===== src/rtl/fir_tap_pair_feeder.sv =====
// fir_tap_pair_feeder
// Circular tap buffer for the antisymmetric FIR datapath. Every accepted
// sample is written into the buffer, then the tap pairs
// (x[n-k], x[n-(TAPS-1-k)]) are streamed out one per handshake to the
// downstream subtractor.
// Build option: define FIR_PAIR_INVERT_EN to present ~x[n-(TAPS-1-k)] on
// pair_b with pair_cin=1, so the next stage can compute a-b as a + ~b + 1.
module fir_tap_pair_feeder #(
    parameter int DATAWIDTH = 8,
    parameter int TAPS      = 16,
    parameter int IDXW      = $clog2(TAPS/2)
) (
    input  logic                 clk,
    input  logic                 rst,
    input  logic [DATAWIDTH-1:0] in_data,
    input  logic                 in_valid,
    output logic                 in_ready,
    output logic [DATAWIDTH-1:0] pair_a,
    output logic [DATAWIDTH-1:0] pair_b,
    output logic                 pair_cin,
    output logic [IDXW-1:0]      pair_idx,
    output logic                 pair_last,
    output logic                 pair_valid,
    input  logic                 pair_ready,
    output logic                 busy
);

    // Pointer width is one bit wider than the pair index because TAPS is even.
    localparam int PW = IDXW + 1;
    localparam logic [PW-1:0]   LAST_AGE = PW'(TAPS - 1);
    localparam logic [PW:0]     TAPS_EXT = (PW+1)'(TAPS);
    localparam logic [IDXW-1:0] LAST_IDX = IDXW'(TAPS/2 - 1);

    typedef enum logic [0:0] {
        IDLE = 1'b0,
        EMIT = 1'b1
    } state_t;

    state_t                 state_q, state_d;
    logic [DATAWIDTH-1:0]   mem_q [TAPS];
    logic [PW-1:0]          wr_ptr_q;
    logic [DATAWIDTH-1:0]   a_q, b_q;
    logic [IDXW-1:0]        idx_q, idx_d;
    logic                   last_q;

    logic                   accept_s;
    logic                   load_s;
    logic [PW-1:0]          wr_next_s;
    logic [PW-1:0]          rd_ptr_s;
    logic [DATAWIDTH-1:0]   a_raw_s, b_raw_s, b_sel_s;

    // Physical slot of the sample that is 'age' samples older than slot 'ptr';
    // the wrap is explicit so TAPS need not be a power of two.
    function automatic logic [PW-1:0] age_addr(input logic [PW-1:0] ptr,
                                               input logic [PW-1:0] age);
        if (ptr >= age) begin
            age_addr = ptr - age;
        end else begin
            age_addr = PW'({1'b0, ptr} + TAPS_EXT - {1'b0, age});
        end
    endfunction

    // Optional one's-complement of the older tap for the a + ~b + 1 subtractor.
    function automatic logic [DATAWIDTH-1:0] b_condition(input logic [DATAWIDTH-1:0] x);
`ifdef FIR_PAIR_INVERT_EN
        b_condition = ~x;
`else
        b_condition = x;
`endif
    endfunction

`ifdef FIR_PAIR_INVERT_EN
    assign pair_cin = 1'b1;
`else
    assign pair_cin = 1'b0;
`endif

    // While rst is high nothing may be accepted, so in_ready is forced low.
    assign in_ready   = (state_q == IDLE) && !rst;
    assign pair_valid = (state_q == EMIT);
    assign busy       = (state_q == EMIT);
    assign pair_a     = a_q;
    assign pair_b     = b_q;
    assign pair_idx   = idx_q;
    assign pair_last  = last_q;

    // Next state, next pair index and the tap read for the pair being loaded.
    always_comb begin
        state_d  = state_q;
        idx_d    = idx_q;
        load_s   = 1'b0;
        accept_s = 1'b0;
        case (state_q)
            IDLE: begin
                if (in_valid) begin
                    accept_s = 1'b1;
                    load_s   = 1'b1;
                    idx_d    = {IDXW{1'b0}};
                    state_d  = EMIT;
                end else begin
                    state_d  = IDLE;
                end
            end
            EMIT: begin
                if (pair_ready && last_q) begin
                    state_d = IDLE;
                end else if (pair_ready) begin
                    idx_d  = idx_q + IDXW'(1);
                    load_s = 1'b1;
                end else begin
                    state_d = EMIT;
                end
            end
            default: begin
                state_d = IDLE;
            end
        endcase

        wr_next_s = (wr_ptr_q == LAST_AGE) ? {PW{1'b0}} : wr_ptr_q + PW'(1);
        // On accept the newest slot is the one being written this edge.
        rd_ptr_s  = accept_s ? wr_next_s : wr_ptr_q;
        if (accept_s) begin
            a_raw_s = in_data;
        end else begin
            a_raw_s = mem_q[age_addr(rd_ptr_s, {1'b0, idx_d})];
        end
        // The oldest tap of the k=0 pair is never the slot being written.
        b_raw_s = mem_q[age_addr(rd_ptr_s, LAST_AGE - {1'b0, idx_d})];
        b_sel_s = b_condition(b_raw_s);
    end

    // State, tap buffer, write pointer and registered pair outputs.
    always_ff @(posedge clk) begin
        if (rst) begin
            state_q  <= IDLE;
            wr_ptr_q <= LAST_AGE;
            a_q      <= {DATAWIDTH{1'b0}};
            b_q      <= {DATAWIDTH{1'b0}};
            idx_q    <= {IDXW{1'b0}};
            last_q   <= 1'b0;
            for (int i = 0; i < TAPS; i++) begin
                mem_q[i] <= {DATAWIDTH{1'b0}};
            end
        end else begin
            state_q <= state_d;
            if (accept_s) begin
                mem_q[wr_next_s] <= in_data;
                wr_ptr_q         <= wr_next_s;
            end
            if (load_s) begin
                a_q    <= a_raw_s;
                b_q    <= b_sel_s;
                idx_q  <= idx_d;
                last_q <= (idx_d == LAST_IDX);
            end
        end
    end

endmodule


===== config.mk =====
export PLATFORM = asap7
export DESIGN_NAME = fir_tap_pair_feeder
export DESIGN_NICKNAME = d
export VERILOG_FILES = /design/src/rtl/fir_tap_pair_feeder.sv
export SDC_FILE = /design/constraint.sdc
export NUM_CORES = 1
export LEC_CHECK = 0
export BUFFER_PORTS_ARGS = -buffer_cell BUFx2_ASAP7_75t_R
export CAP_MARGIN = 10
export CORE_ASPECT_RATIO = 1.2
export CORE_UTILIZATION = 54
export CORNER = TC
export DETAILED_ROUTE_END_ITERATION = 8
export PLACE_DENSITY = 0.73
export SLEW_MARGIN = 20
export SYNTH_ARGS = -nofsm -noshare
export SYNTH_HDL_FRONTEND = slang
export SYNTH_SLANG_ARGS = --single-unit

===== constraint.sdc =====
# times in ps, capacitances in fF
create_clock -name clk -period 720 [get_ports clk]
set_input_delay 36 -clock clk [delete_from_list [all_inputs] [get_ports clk]]
set_output_delay 36 -clock clk [all_outputs]
set_load 2 [all_outputs]

# Word level (Yosys, flattened, before mapping)
# Memory sizes are Yosys's and may differ from the RTL's. A register that Yosys moved wholly into a read port is not among the register bits.
# Cells that the tools add are included.
# totals
latch_bits,0
ram_bits,128
n_memories,1
regBits,17
input_bits,12
out_inout_bits,24
mem_bits_ro,0
# op_classes
n_shift,0
multipliers,0
n_lt_le_gt_ge,2
n_eq_ne,2
n_reduce_logical,4
div,0
muxes,25
bitwise,1
addsub,8
# mem_list
memory,words,width,rd,rd_clocked_by_memory_dff,write_ports,line,source
mem_q,16,8,2,1,16,40,logic [DATAWIDTH-1:0] mem_q [TAPS];
# op_table
operator,count
$mux W4,6
$mux W8,2
$mux W1,11
$mux W3,3
$add A4 B1 Y4 const B,2
$reduce_or A8 Y1,1
$sub A4 B3 Y4,2
$sub A4 B4 Y4,2
$pmux W3 S2,1
$eq A4 B4 Y1 const B,1
$ge A4 B3 Y1,1
$ge A4 B4 Y1,1
$pmux W1 S2,2
$sub A4 B3 Y4 const A,1
$add A3 B1 Y3 const B,1
$eq A3 B3 Y1 const B,1
$logic_and A1 B1 Y1,2
$logic_not A1 Y1,1
$not A1 Y1,1

# Depth between registers and ports, before layout
# Gate-level depths: netlist (run 1).
# An unclocked memory read counts as a cell.
# depth
ltp_word,9
depth_mapped,21
mapped_depth_nobuf,16

# Worst setup path before layout (run 1)
# OpenSTA, ideal clock, no wires.
# synth_timing
kind,reg2reg
start,"register last_q, in the netlist pair_last"
end,"register a_q[7], in the netlist pair_a[7]"
required_time_ps,698.5
slack_ps,129.7
setup_time_ps,21.5
arrival_time_ps,568.7
stages_incl_launch_ff,21
synth_period_minus_slack_ps,590.3
path_cell_list,DFFHQNx1 > NAND2x2 > OR3x1 > BUFx3 > BUFx2 > INVx1 > OR3x1 > OA21x2 > BUFx2 > INVx1 > FAx1 > INVx1 > FAx1 > OR2x2 > AO211x2 > AND3x1 > BUFx6f > AND3x1 > NOR3x1 > OR5x1 > NAND3x1
# synth_via
elab_chain_len,8
word_cells_on_any_way,12
classes_between,add/sub: 2; order compare: 1; mux: 7; reduce/logical: 1; memory: 1
# synth_rtl
item,line,source
"start, declared",44,logic last_q;
"start signal, assigned",154,last_q <= (idx_d == LAST_IDX);
$logic_and A1 B1 Y1 (*),105,if (pair_ready && last_q) begin
$mux W3 (*),105,
$pmux W3 S2 (*),93,case (state_q)
named net idx_d[1],43,"logic [IDXW-1:0] idx_q, idx_d;"
$sub A4 B3 Y4 (tied with other cells),59,"age_addr = PW'({1'b0, ptr} + TAPS_EXT - {1'b0, age});"
$mux W4 (*),56,if (ptr >= age) begin
$mux W4 (*),122,if (accept_s) begin
$mem_v2 Z16 W8 (*),-,
$mux W8 (*),122,
"end signal, assigned",137,a_q <= {DATAWIDTH{1'b0}};
"end signal, assigned",151,a_q <= a_raw_s;
"end, declared",42,"logic [DATAWIDTH-1:0] a_q, b_q;"
# Mark *: on every way through the listed nets, which the timed path passes. The rest lies on a longest branch. The select of a mux whose other input is x is not followed.
# A chain may end at the register's enable or synchronous reset.

# Final worst setup path (run 1)
# Same ends and word-level chain as after synthesis.

==> flow_summary.toml, run 1 <==
[run_status]
outcome = "complete, no violations"

[sta]
timing.hold.ws_ps = 3.83
worst_pin_slew_ps = 274
final.min_clock_period_ps = 631
skew_ps = 6.85
finalHoldViolCount = 0
slew_headroom_pct = 14.4
final_max_slew_viol_count = 0
max_freq_mhz = 1590
setup_viol = 0
rsz0062_at_grt = "false"
setup_tns_ps = 0
min_period_over_period_pct = 87.6

[flow_run]
cap_violations = 0

[floorplanning]
start_util_pct = 54.8
dieArea_um2 = 399
io_pins = 36
num_rows = 72
coreArea_um2 = 318
die_w_um = 18.4
die_h_um = 21.7

[synthesis]
synth_top_area_share_pct = 25.6
ys_types = 42
synth_seq_area_share_pct = 25.6
synth_area_leaders = "DFFHQNx1, NAND2x1, AO21x1"
synth_warnings = 1
synth.avg_cell_area_um2 = 0.112
synthCells = 1560
synth_top_area_cell = "DFFHQNx1"
synthesis.nets = 1576
netlist_area_um2 = 174
ys_seq_elements = 153

[drt]
wl_per_cell_um = 2.89
drc = 0
wl_um = 4730
viasPerCell = 8.96
drt_pass1_iterations = 7
via_count = 14698
ant_nets = 0
drt_iter0_drc = 600

[clocking]
cts_made_buffers = 17
clk_latency_ps = 90
cts_tree = "built"
htree_levels = 4
root_buffer = "BUFx4"
cts.sinks = 153
cts_resized = 0
clkSlewWorstSetupHoldPaths_ps = 16
clock_path_buffers = 2
cts_setup_buffers = 0
hold_buffers = 4

[global_routing]
grt_util_all_layers_pct = 13.8
grt_pass1_vias = 12306
grt_overflow = 0
grt_pass1_wl_um = 6990
grt_max_degree = 158

[critical_path]
cp_data_required_time_ps = 793
criticalPathCategory = "reg2reg"
cpMostUsedCell = "AND3x1"
max_stage_delay_ps = 82
startpoint_type = "register"
r2r_end = "pair_a[7]"
path_max_fanout = 64
crit_chain = "NAND2x2 > OR3x1 > BUFx3 > NOR2x1 > AO21x1 > FAx1 > OR2x2 > AO211x2 > AND3x1 > AND3x1 > NOR3x1 > OR5x1 > NAND3x1"
endpoint_kind = "register"
arrival_ps = 703
reg2reg_slack_ps = 89
cp_top_family = "simple AND/OR/NAND/NOR gates"
crit_buf_inv = 1
r2r-start = "pair_last"
r2r_cells = 13
crit_slowest_cell = "AND3x1"

[final_layout]
nets = 1499
diodes = 0
fin_cells = 1640
area_growth_pct = 2.23
drive_above_1_share_pct = 18.0
fill_cells = 1728

[place]
numPortBuffers = 34
dpl.hpwl_um = 2970
place_congestion = 0.656
dp_cells = 1598

[pwr]
vdd_ir_drop_max_v = 0.00324
pwr_density_cell_nw_per_um2 = 4820
leakagePower_nw = 159

[hold_path]
min_to = "mem_q[14][7]"
hold_depth = 2
worstHoldStart = "in_data[7]"
hp-class = "in2reg"
-- cells in the mapped netlist --
cell and instances:
NOR3x1 5, NAND3x1 3, AND4x1 4, INVx1 118
NAND2x1 254, AND5x1 9, OR3x1 154, NOR3x2 1
AO21x2 1, AO32x1 84, AO31x2 4, AND3x2 2
AOI22x1 1, FAx1 4, TIELOx1 1, OR4x1 23
AO221x1 61, AND2x4 1, OR2x2 6, NAND2x2 2
AOI21x1 8, INVx3 1, XNOR2x1 1, BUFx3 21
OR5x1 2, AND2x2 49, AO21x1 196, AO211x2 5
BUFx4f 2, OAI21x1 48, OA21x2 79, BUFx2 131
INVx2 2, NOR2x1 11, OA31x2 1, XNOR2x2 4
AND3x1 87, OA211x2 16, DFFHQNx1 153, AOI211x1 1
NAND3x2 1, BUFx6f 3
-- worst reg2reg max path: stages (launching register included) --
cell and delay, ps:
DFFHQNx1 66, NAND2x2 30, OR3x1 30, BUFx3 81, NOR2x1 31, AO21x1 38, FAx1 48, OR2x2 34
AO211x2 35, AND3x1 82, AND3x1 54, NOR3x1 15, OR5x1 51, NAND3x1 20
-- per-layer routing --
metal / track usage [%] / routed length, µm / up-vias
M1: - / - / 5411
M2: 31.8 / 1550 / 7802
M3: 28.4 / 2370 / 1352
M4: 3.43 / 671 / 127
M5: 3.35 / 128 / 4
M6: 0.157 / 6 / 2
M7: 0.208 / 8 / -
-- sequential cells by signal, indices dropped and copies added (netlist names) --
name / flops
busy: 1
mem_q: 128
pair_a: 8
pair_b: 8
pair_idx: 3
pair_last: 1
wr_ptr_q: 4
-- cells in the final DEF (no fill, tap or decap), drive strengths merged, types with 5 or more instances in the layout --
master / Yosys / final
NAND2: 256 / 256
AO21: 197 / 197
OR3: 154 / 154
DFFHQN: 153 / 153
INV: 121 / 130
AND3: 89 / 89
AO32: 84 / 84
BUF: 157 / 84
OA21: 79 / 79
AO221: 61 / 61
AND2: 50 / 50
OAI21: 48 / 48
OR4: 23 / 23
OA211: 16 / 16
NOR2: 11 / 11
AND5: 9 / 9
AOI21: 8 / 8
OR2: 6 / 6
NOR3: 6 / 6
AO211: 5 / 5
XNOR2: 5 / 5
-- cell families (layout without fill, tap and decap cells) --
kind of cell               Yosys count  in the layout  synth area share, %
AOI/OAI and AO/OA                  505            505                 31.6
DFF                                153            153                 25.6
buffers and inverters              278            214                 9.98
and+or+nand+nor                    614            614                 31.9
xor gates and xnor gates             5              5                0.468
adders and majority gates            4              4                0.468
other                                1              1               0.0251
-- where the power goes --
group	internal (mW)	switching, mW
sequential	0.274	0.0124
combinational	0.144	0.197
clock	0.126	0.105
-- layout make-up --
class                           count  area (µm²)  share of cell area (%)
Inverter                          121        5.39                    3.03
Multi-Input combinational cell   1128         112                    63.0
Clock inverter                      9       0.729                   0.409
Timing Repair Buffer               61        6.66                    3.74
Tap cell                          144        4.20                    2.36
Clock buffer                       23        4.29                    2.40
Sequential cell                   153        44.6                    25.0
Tie cell                            1      0.0437                  0.0245
-- worst max path at each step --
| stage | depth (start not counted) | endpoint | slack [ps] | from |
|---|---|---|---|---|
| after floorplan | 20 | pair_a[7] | 130 | pair_last |
| after global placement | 13 | pair_a[7] | 103 | pair_last |
| after detailed placement | 13 | pair_a[7] | 96 | pair_last |
| after CTS | 13 | pair_a[7] | 97 | pair_last |
| after global routing | 13 | pair_a[7] | 72 | pair_last |
| final | 13 | pair_a[7] | 89 | pair_last |
-- through the flow --
stage / setup WS (ps) / instance area (µm²) / utilization [%] / power, mW
2_1_floorplan: 130 / 174 / - / 0.577
3_3_place_gp: 103 / 171 / 53.7 / 0.623
3_5_place_dp: 95.6 / 171 / 53.7 / 0.625
4_1_cts: 97.5 / 176 / 55.4 / 0.849
5_1_grt: 72.0 / 178 / 56.0 / 0.877
6_report: 89.4 / 178 / 56.0 / 0.859
Note: power is estimated with default switching activity, not from simulation.
==> inputs of run 2 (changes only) <==
CORE_UTILIZATION = 63   (was 54)
PLACE_DENSITY = 0.83   (was 0.73)
==> flow_summary.toml, run 2 (same netlist as run 1, synthesis figures left out) <==
[run_status]
outcome = "complete, no violations"

[final_layout]
seq_area_um2 = 44.6
fill_cells = 1438
nets = 1494
diodes = 0
drive_above_1_share_pct = 17.7
largest_reg_flops = 128
design_area_um2 = 178
final_common_cell = "NAND2x1"
final_cell_mix = "NAND2x1, AO21x1, OR3x1"
multiInputGateArea_um2 = 112
top_register = "mem_q"
area_growth_pct = 2.01

[sta]
worst_pin_slew_ps = 256
slew_headroom_pct = 20.0
rsz0062_at_grt = "false"
min_period_over_period_pct = 91.2
setup_tns_ps = 0
setup_slack_ps = 63.7
max_freq_mhz = 1520
setup_viol = 0
final.min_clock_period_ps = 656
finalHoldViolCount = 0
skew_ps = 5.60
timing.hold.ws_ps = 3.77
final_max_slew_viol_count = 0

[critical_path]
crit_buf_inv = 1
crit_start = "busy"
startpoint_type = "register"
cp_data_required_time_ps = 792
crit_end = "pair_a[7]"
crit_slowest_cell = "DFFHQNx1"
r2r_cells = 14
criticalPathCategory = "reg2reg"
r2r_end = "pair_a[7]"
crit_chain = "AND2x4 > OR2x2 > OA21x2 > NOR2x1 > FAx1 > INVx1 > FAx1 > OR2x2 > AO211x2 > AND3x1 > AND3x1 > NOR3x1 > OR5x1 > NAND3x1"
r2r-start = "busy"
arrival_ps = 728
path_max_fanout = 19
cp.depth = 14
reg2reg_slack_ps = 64
endpoint_kind = "register"
max_stage_delay_ps = 105
cp_top_family = "simple AND/OR/NAND/NOR gates"

[drt]
drt_pass1_iterations = 5
wl_um = 4650
wl_per_cell_um = 2.86
drt_iter0_drc = 560
viasPerCell = 9.13
drc = 0
via_count = 14831
ant_nets = 0

[global_routing]
grt_util_all_layers_pct = 15.7
grt_overflow = 0
grt_pass1_wl_um = 6920
grt_pass1_vias = 12490
grt_max_degree = 158

[clocking]
cts_setup_buffers = 0
htree_levels = 4
cts_resized = 0
root_buffer = "BUFx4"
cts.sinks = 153
clock_path_buffers = 2
clk_latency_ps = 87
cts_made_buffers = 17
clkSlewWorstSetupHoldPaths_ps = 16
hold_buffers = 3
cts_tree = "built"

[floorplanning]
die_w_um = 17.2
dieArea_um2 = 348
start_util_pct = 63.7
die_h_um = 20.2
io_pins = 36
num_rows = 67
coreArea_um2 = 274

[pwr]
vdd_ir_drop_max_v = 0.00220
clkPwrFrac_pct = 29.5
switchingPower_mw = 0.315
leakagePower_nw = 159
pwr_density_cell_nw_per_um2 = 5000
p_comb_share_pct = 38.2
pwr-share-seq_pct = 32.3
p_int_mw = 0.573
finalPower_mw = 0.889
p_sw_share_pct = 35.5

[place]
place_congestion = 0.675
placed_area_um2 = 170
dpl.hpwl_um = 2930
numPortBuffers = 34
dp_worst_setup_slack_ps = 76.1

[flow_run]
cap_violations = 0

[hold_path]
hp-class = "in2reg"
==> run 2: cell count changes in the layout (fill, tap and decap cells not counted), sizes merged <==
cell | before | now
BUF | 84 | 83
INV | 130 | 126
==> run 2: cell type report <==
class / instances / share of cell area [%]
multi-input cells: 1128 / 63.1
flip-flops and latches: 153 / 25.1
repair buffers: 56 / 3.23
inverters: 121 / 3.03
clock buffers: 27 / 3.01
well taps: 134 / 2.20
clock inverters: 5 / 0.271
tie cells: 1 / 0.0246
==> run 2: worst min-delay path: cells and delay by family <==
kind / cells / cell delay (ps)
AND/OR/NAND/NOR: 1 / 25
AO/OA/AOI/OAI: 1 / 14
buffers and inverters: 1 / 26
==> run 2: per-stage QoR <==
stage / util [%] / std cells
detailed placement: 62.3 / 1586
finish: 65.0 / 1625
floorplan: - / 1560
CTS: 64.5 / 1621
global placement: 62.3 / 1586
global route: 65.0 / 1625
==> run 2: worst min-delay path by stage <==
| stage | from | cells past startpoint | slack [ps] | end |
|---|---|---|---|---|
| finish | in_valid | 3 | 4 | busy |
| global route | in_valid | 3 | 0.4 | busy |
| CTS | in_valid | 3 | 0.3 | busy |
| detailed placement | pair_a[7] | 2 | 70 | pair_a[7] |
| global placement | pair_last | 1 | 70 | pair_last |
| floorplan | in_data[0] | 1 | 44 | mem_q[11][0] |
==> run 2: power by group through the flow <==
stage	clock network [mW]	registers [mW]	logic (mW)
finish	0.262	0.287	0.340
global route	0.269	0.287	0.347
CTS	0.261	0.287	0.329
detailed placement	0	0.295	0.327
global placement	0	0.295	0.325
floorplan	0	0.292	0.285
==> run 2: routing by layer <==
layer  vias to the layer above  wire length [µm]  global-route usage [%]
M1                        5401                 -                       -
M2                        7619              1320                    34.3
M3                        1607              2270                    31.5
M4                         192               851                    5.41
M5                          10               193                    4.88
M6                           2                12                  0.0904
M7                           -                 4                   0.146
==> inputs of run 3 (changes only) <==
--- a/config.mk
+++ b/config.mk
@@ -9,3 +9,2 @@
 export CAP_MARGIN = 10
-export CORE_ASPECT_RATIO = 1.2
 export CORE_UTILIZATION = 63
==> constraint.sdc (replaced) <==
# times in ps, capacitances in fF
create_clock -name clk -period 720 [get_ports clk]
set_input_delay 72 -clock clk [delete_from_list [all_inputs] [get_ports clk]]
set_output_delay 72 -clock clk [all_outputs]
set_load 2 [all_outputs]
==> flow_summary.toml, run 3 (same netlist as run 1, synthesis figures left out) <==
[run_status]
outcome = "complete, no violations"

[sta]
setup_viol = 0
skew_ps = 6.18
final_max_slew_viol_count = 0
rsz0062_at_grt = "false"
final.min_clock_period_ps = 628
max_freq_mhz = 1590
min_period_over_period_pct = 87.3
timing.hold.ws_ps = 17.8
worst_pin_slew_ps = 259
slew_headroom_pct = 19.2
setup_tns_ps = 0
finalHoldViolCount = 0

[critical_path]
crit_buf_inv = 4
cp_data_required_time_ps = 792
reg2reg_slack_ps = 92
path_max_fanout = 20
crit_slowest_cell = "AND3x1"
startpoint_type = "register"
arrival_ps = 700
crit_chain = "BUFx3 > OR3x1 > BUFx3 > OA21x2 > INVx1 > FAx1 > INVx1 > FAx1 > OR2x2 > AO211x2 > AND3x1 > AND3x1 > NOR3x1 > OR5x1 > NAND3x1"
cp_top_family = "simple AND/OR/NAND/NOR gates"
endpoint_kind = "register"
criticalPathCategory = "reg2reg"
max_stage_delay_ps = 85

[clocking]
hold_buffers = 0
clock_path_buffers = 2
clk_latency_ps = 89
root_buffer = "BUFx4"
cts_setup_buffers = 0
cts_tree = "built"
cts_resized = 0
cts_made_buffers = 17
clkSlewWorstSetupHoldPaths_ps = 16
htree_levels = 4
cts.sinks = 153

[floorplanning]
die_h_um = 18.6
coreArea_um2 = 273
num_rows = 61
die_w_um = 18.6
dieArea_um2 = 347
start_util_pct = 63.9
io_pins = 36

[drt]
viasPerCell = 9.36
ant_nets = 0
drc = 0
drt_pass1_iterations = 5
wl_per_cell_um = 2.99
drt_iter0_drc = 698
wl_um = 4810
via_count = 15076

[place]
numPortBuffers = 34
dpl.hpwl_um = 3010
place_congestion = 0.662

[final_layout]
drive_above_1_share_pct = 17.5
top_register = "mem_q"
largest_reg_flops = 128
seq_area_um2 = 44.6
nets = 1491
final_common_cell = "NAND2x1"
final_cell_mix = "NAND2x1, AO21x1, OR3x1"
multiInputGateArea_um2 = 112
fill_cells = 1377
area_growth_pct = 2.53
diodes = 0

[flow_run]
cap_violations = 0

[global_routing]
grt_max_degree = 158
grt_pass1_vias = 12593
grt_overflow = 0
grt_pass1_wl_um = 7080
grt_util_all_layers_pct = 16.3

[pwr]
leakagePower_nw = 161
pwr_density_cell_nw_per_um2 = 5120
vdd_ir_drop_max_v = 0.00386

[hold_path]
hp-class = "in2reg"
-- run 3: cell count changes in the layout (fill, tap and decap cells not counted), moves of 2 or more --
cell | before | now
BUFx3 | 11 | 14
BUFx4f | 3 | 1
INVx5 | 5 | 3
BUFx24 | 4 | 8
INVx6 | 0 | 3
BUFx6f | 4 | 0
BUFx2 | 38 | 33
CKINVDCx5p33 | 0 | 2
-- run 3: area by class of cell --
cell class                 instances  share of cell area (%)
timing repair buffer              53                    3.24
tap                              122                    1.99
clock buffer                      23                    3.04
tie                                1                  0.0245
multi-input combinational       1128                    62.8
clock inverter                     9                   0.905
sequential                       153                    25.0
inverter                         121                    3.02
-- run 3: final timing paths --
path	startpoint	end	cells after the start
max	busy	pair_a[7]	15
min	pair_ready	busy	3
max reg2reg	busy	pair_a[7]	15
min reg2reg	pair_last	pair_last	1
-- run 3: metrics by stage --
stage	setup slack [ps]	cells	cell area, µm²	util [%]	total power [mW]
after global placement	84.6	1574	170	62.3	0.622
after global routing	81.6	1610	179	65.5	0.929
after CTS	105	1606	177	64.8	0.901
after detailed placement	76.0	1574	170	62.3	0.624
after floorplan	128	1560	174	-	0.577
final	91.6	1610	179	65.5	0.916
-- run 3: worst reg2reg max path, stage delays in order (launching register included) --
cell	delay, ps
DFFHQNx1	67
BUFx3	39
OR3x1	30
BUFx3	39
OA21x2	38
INVx1	15
FAx1	23
INVx1	20
FAx1	46
OR2x2	34
AO211x2	35
AND3x1	86
AND3x1	53
NOR3x1	17
OR5x1	52
NAND3x1	20
-- run 3: per-layer routing --
metal	global-route usage [%]	vias up	wire, µm
M2	38.0	7784	1420
M3	32.4	1711	2300
M7	0.131	-	4
M4	6.15	176	954
M6	0	2	6
M5	2.77	11	122
M1	-	5392	-
-- run 3: report_power, final --
group / internal (mW) / switching (mW)
logic: 0.144 / 0.198
registers: 0.273 / 0.0145
clock network: 0.169 / 0.118
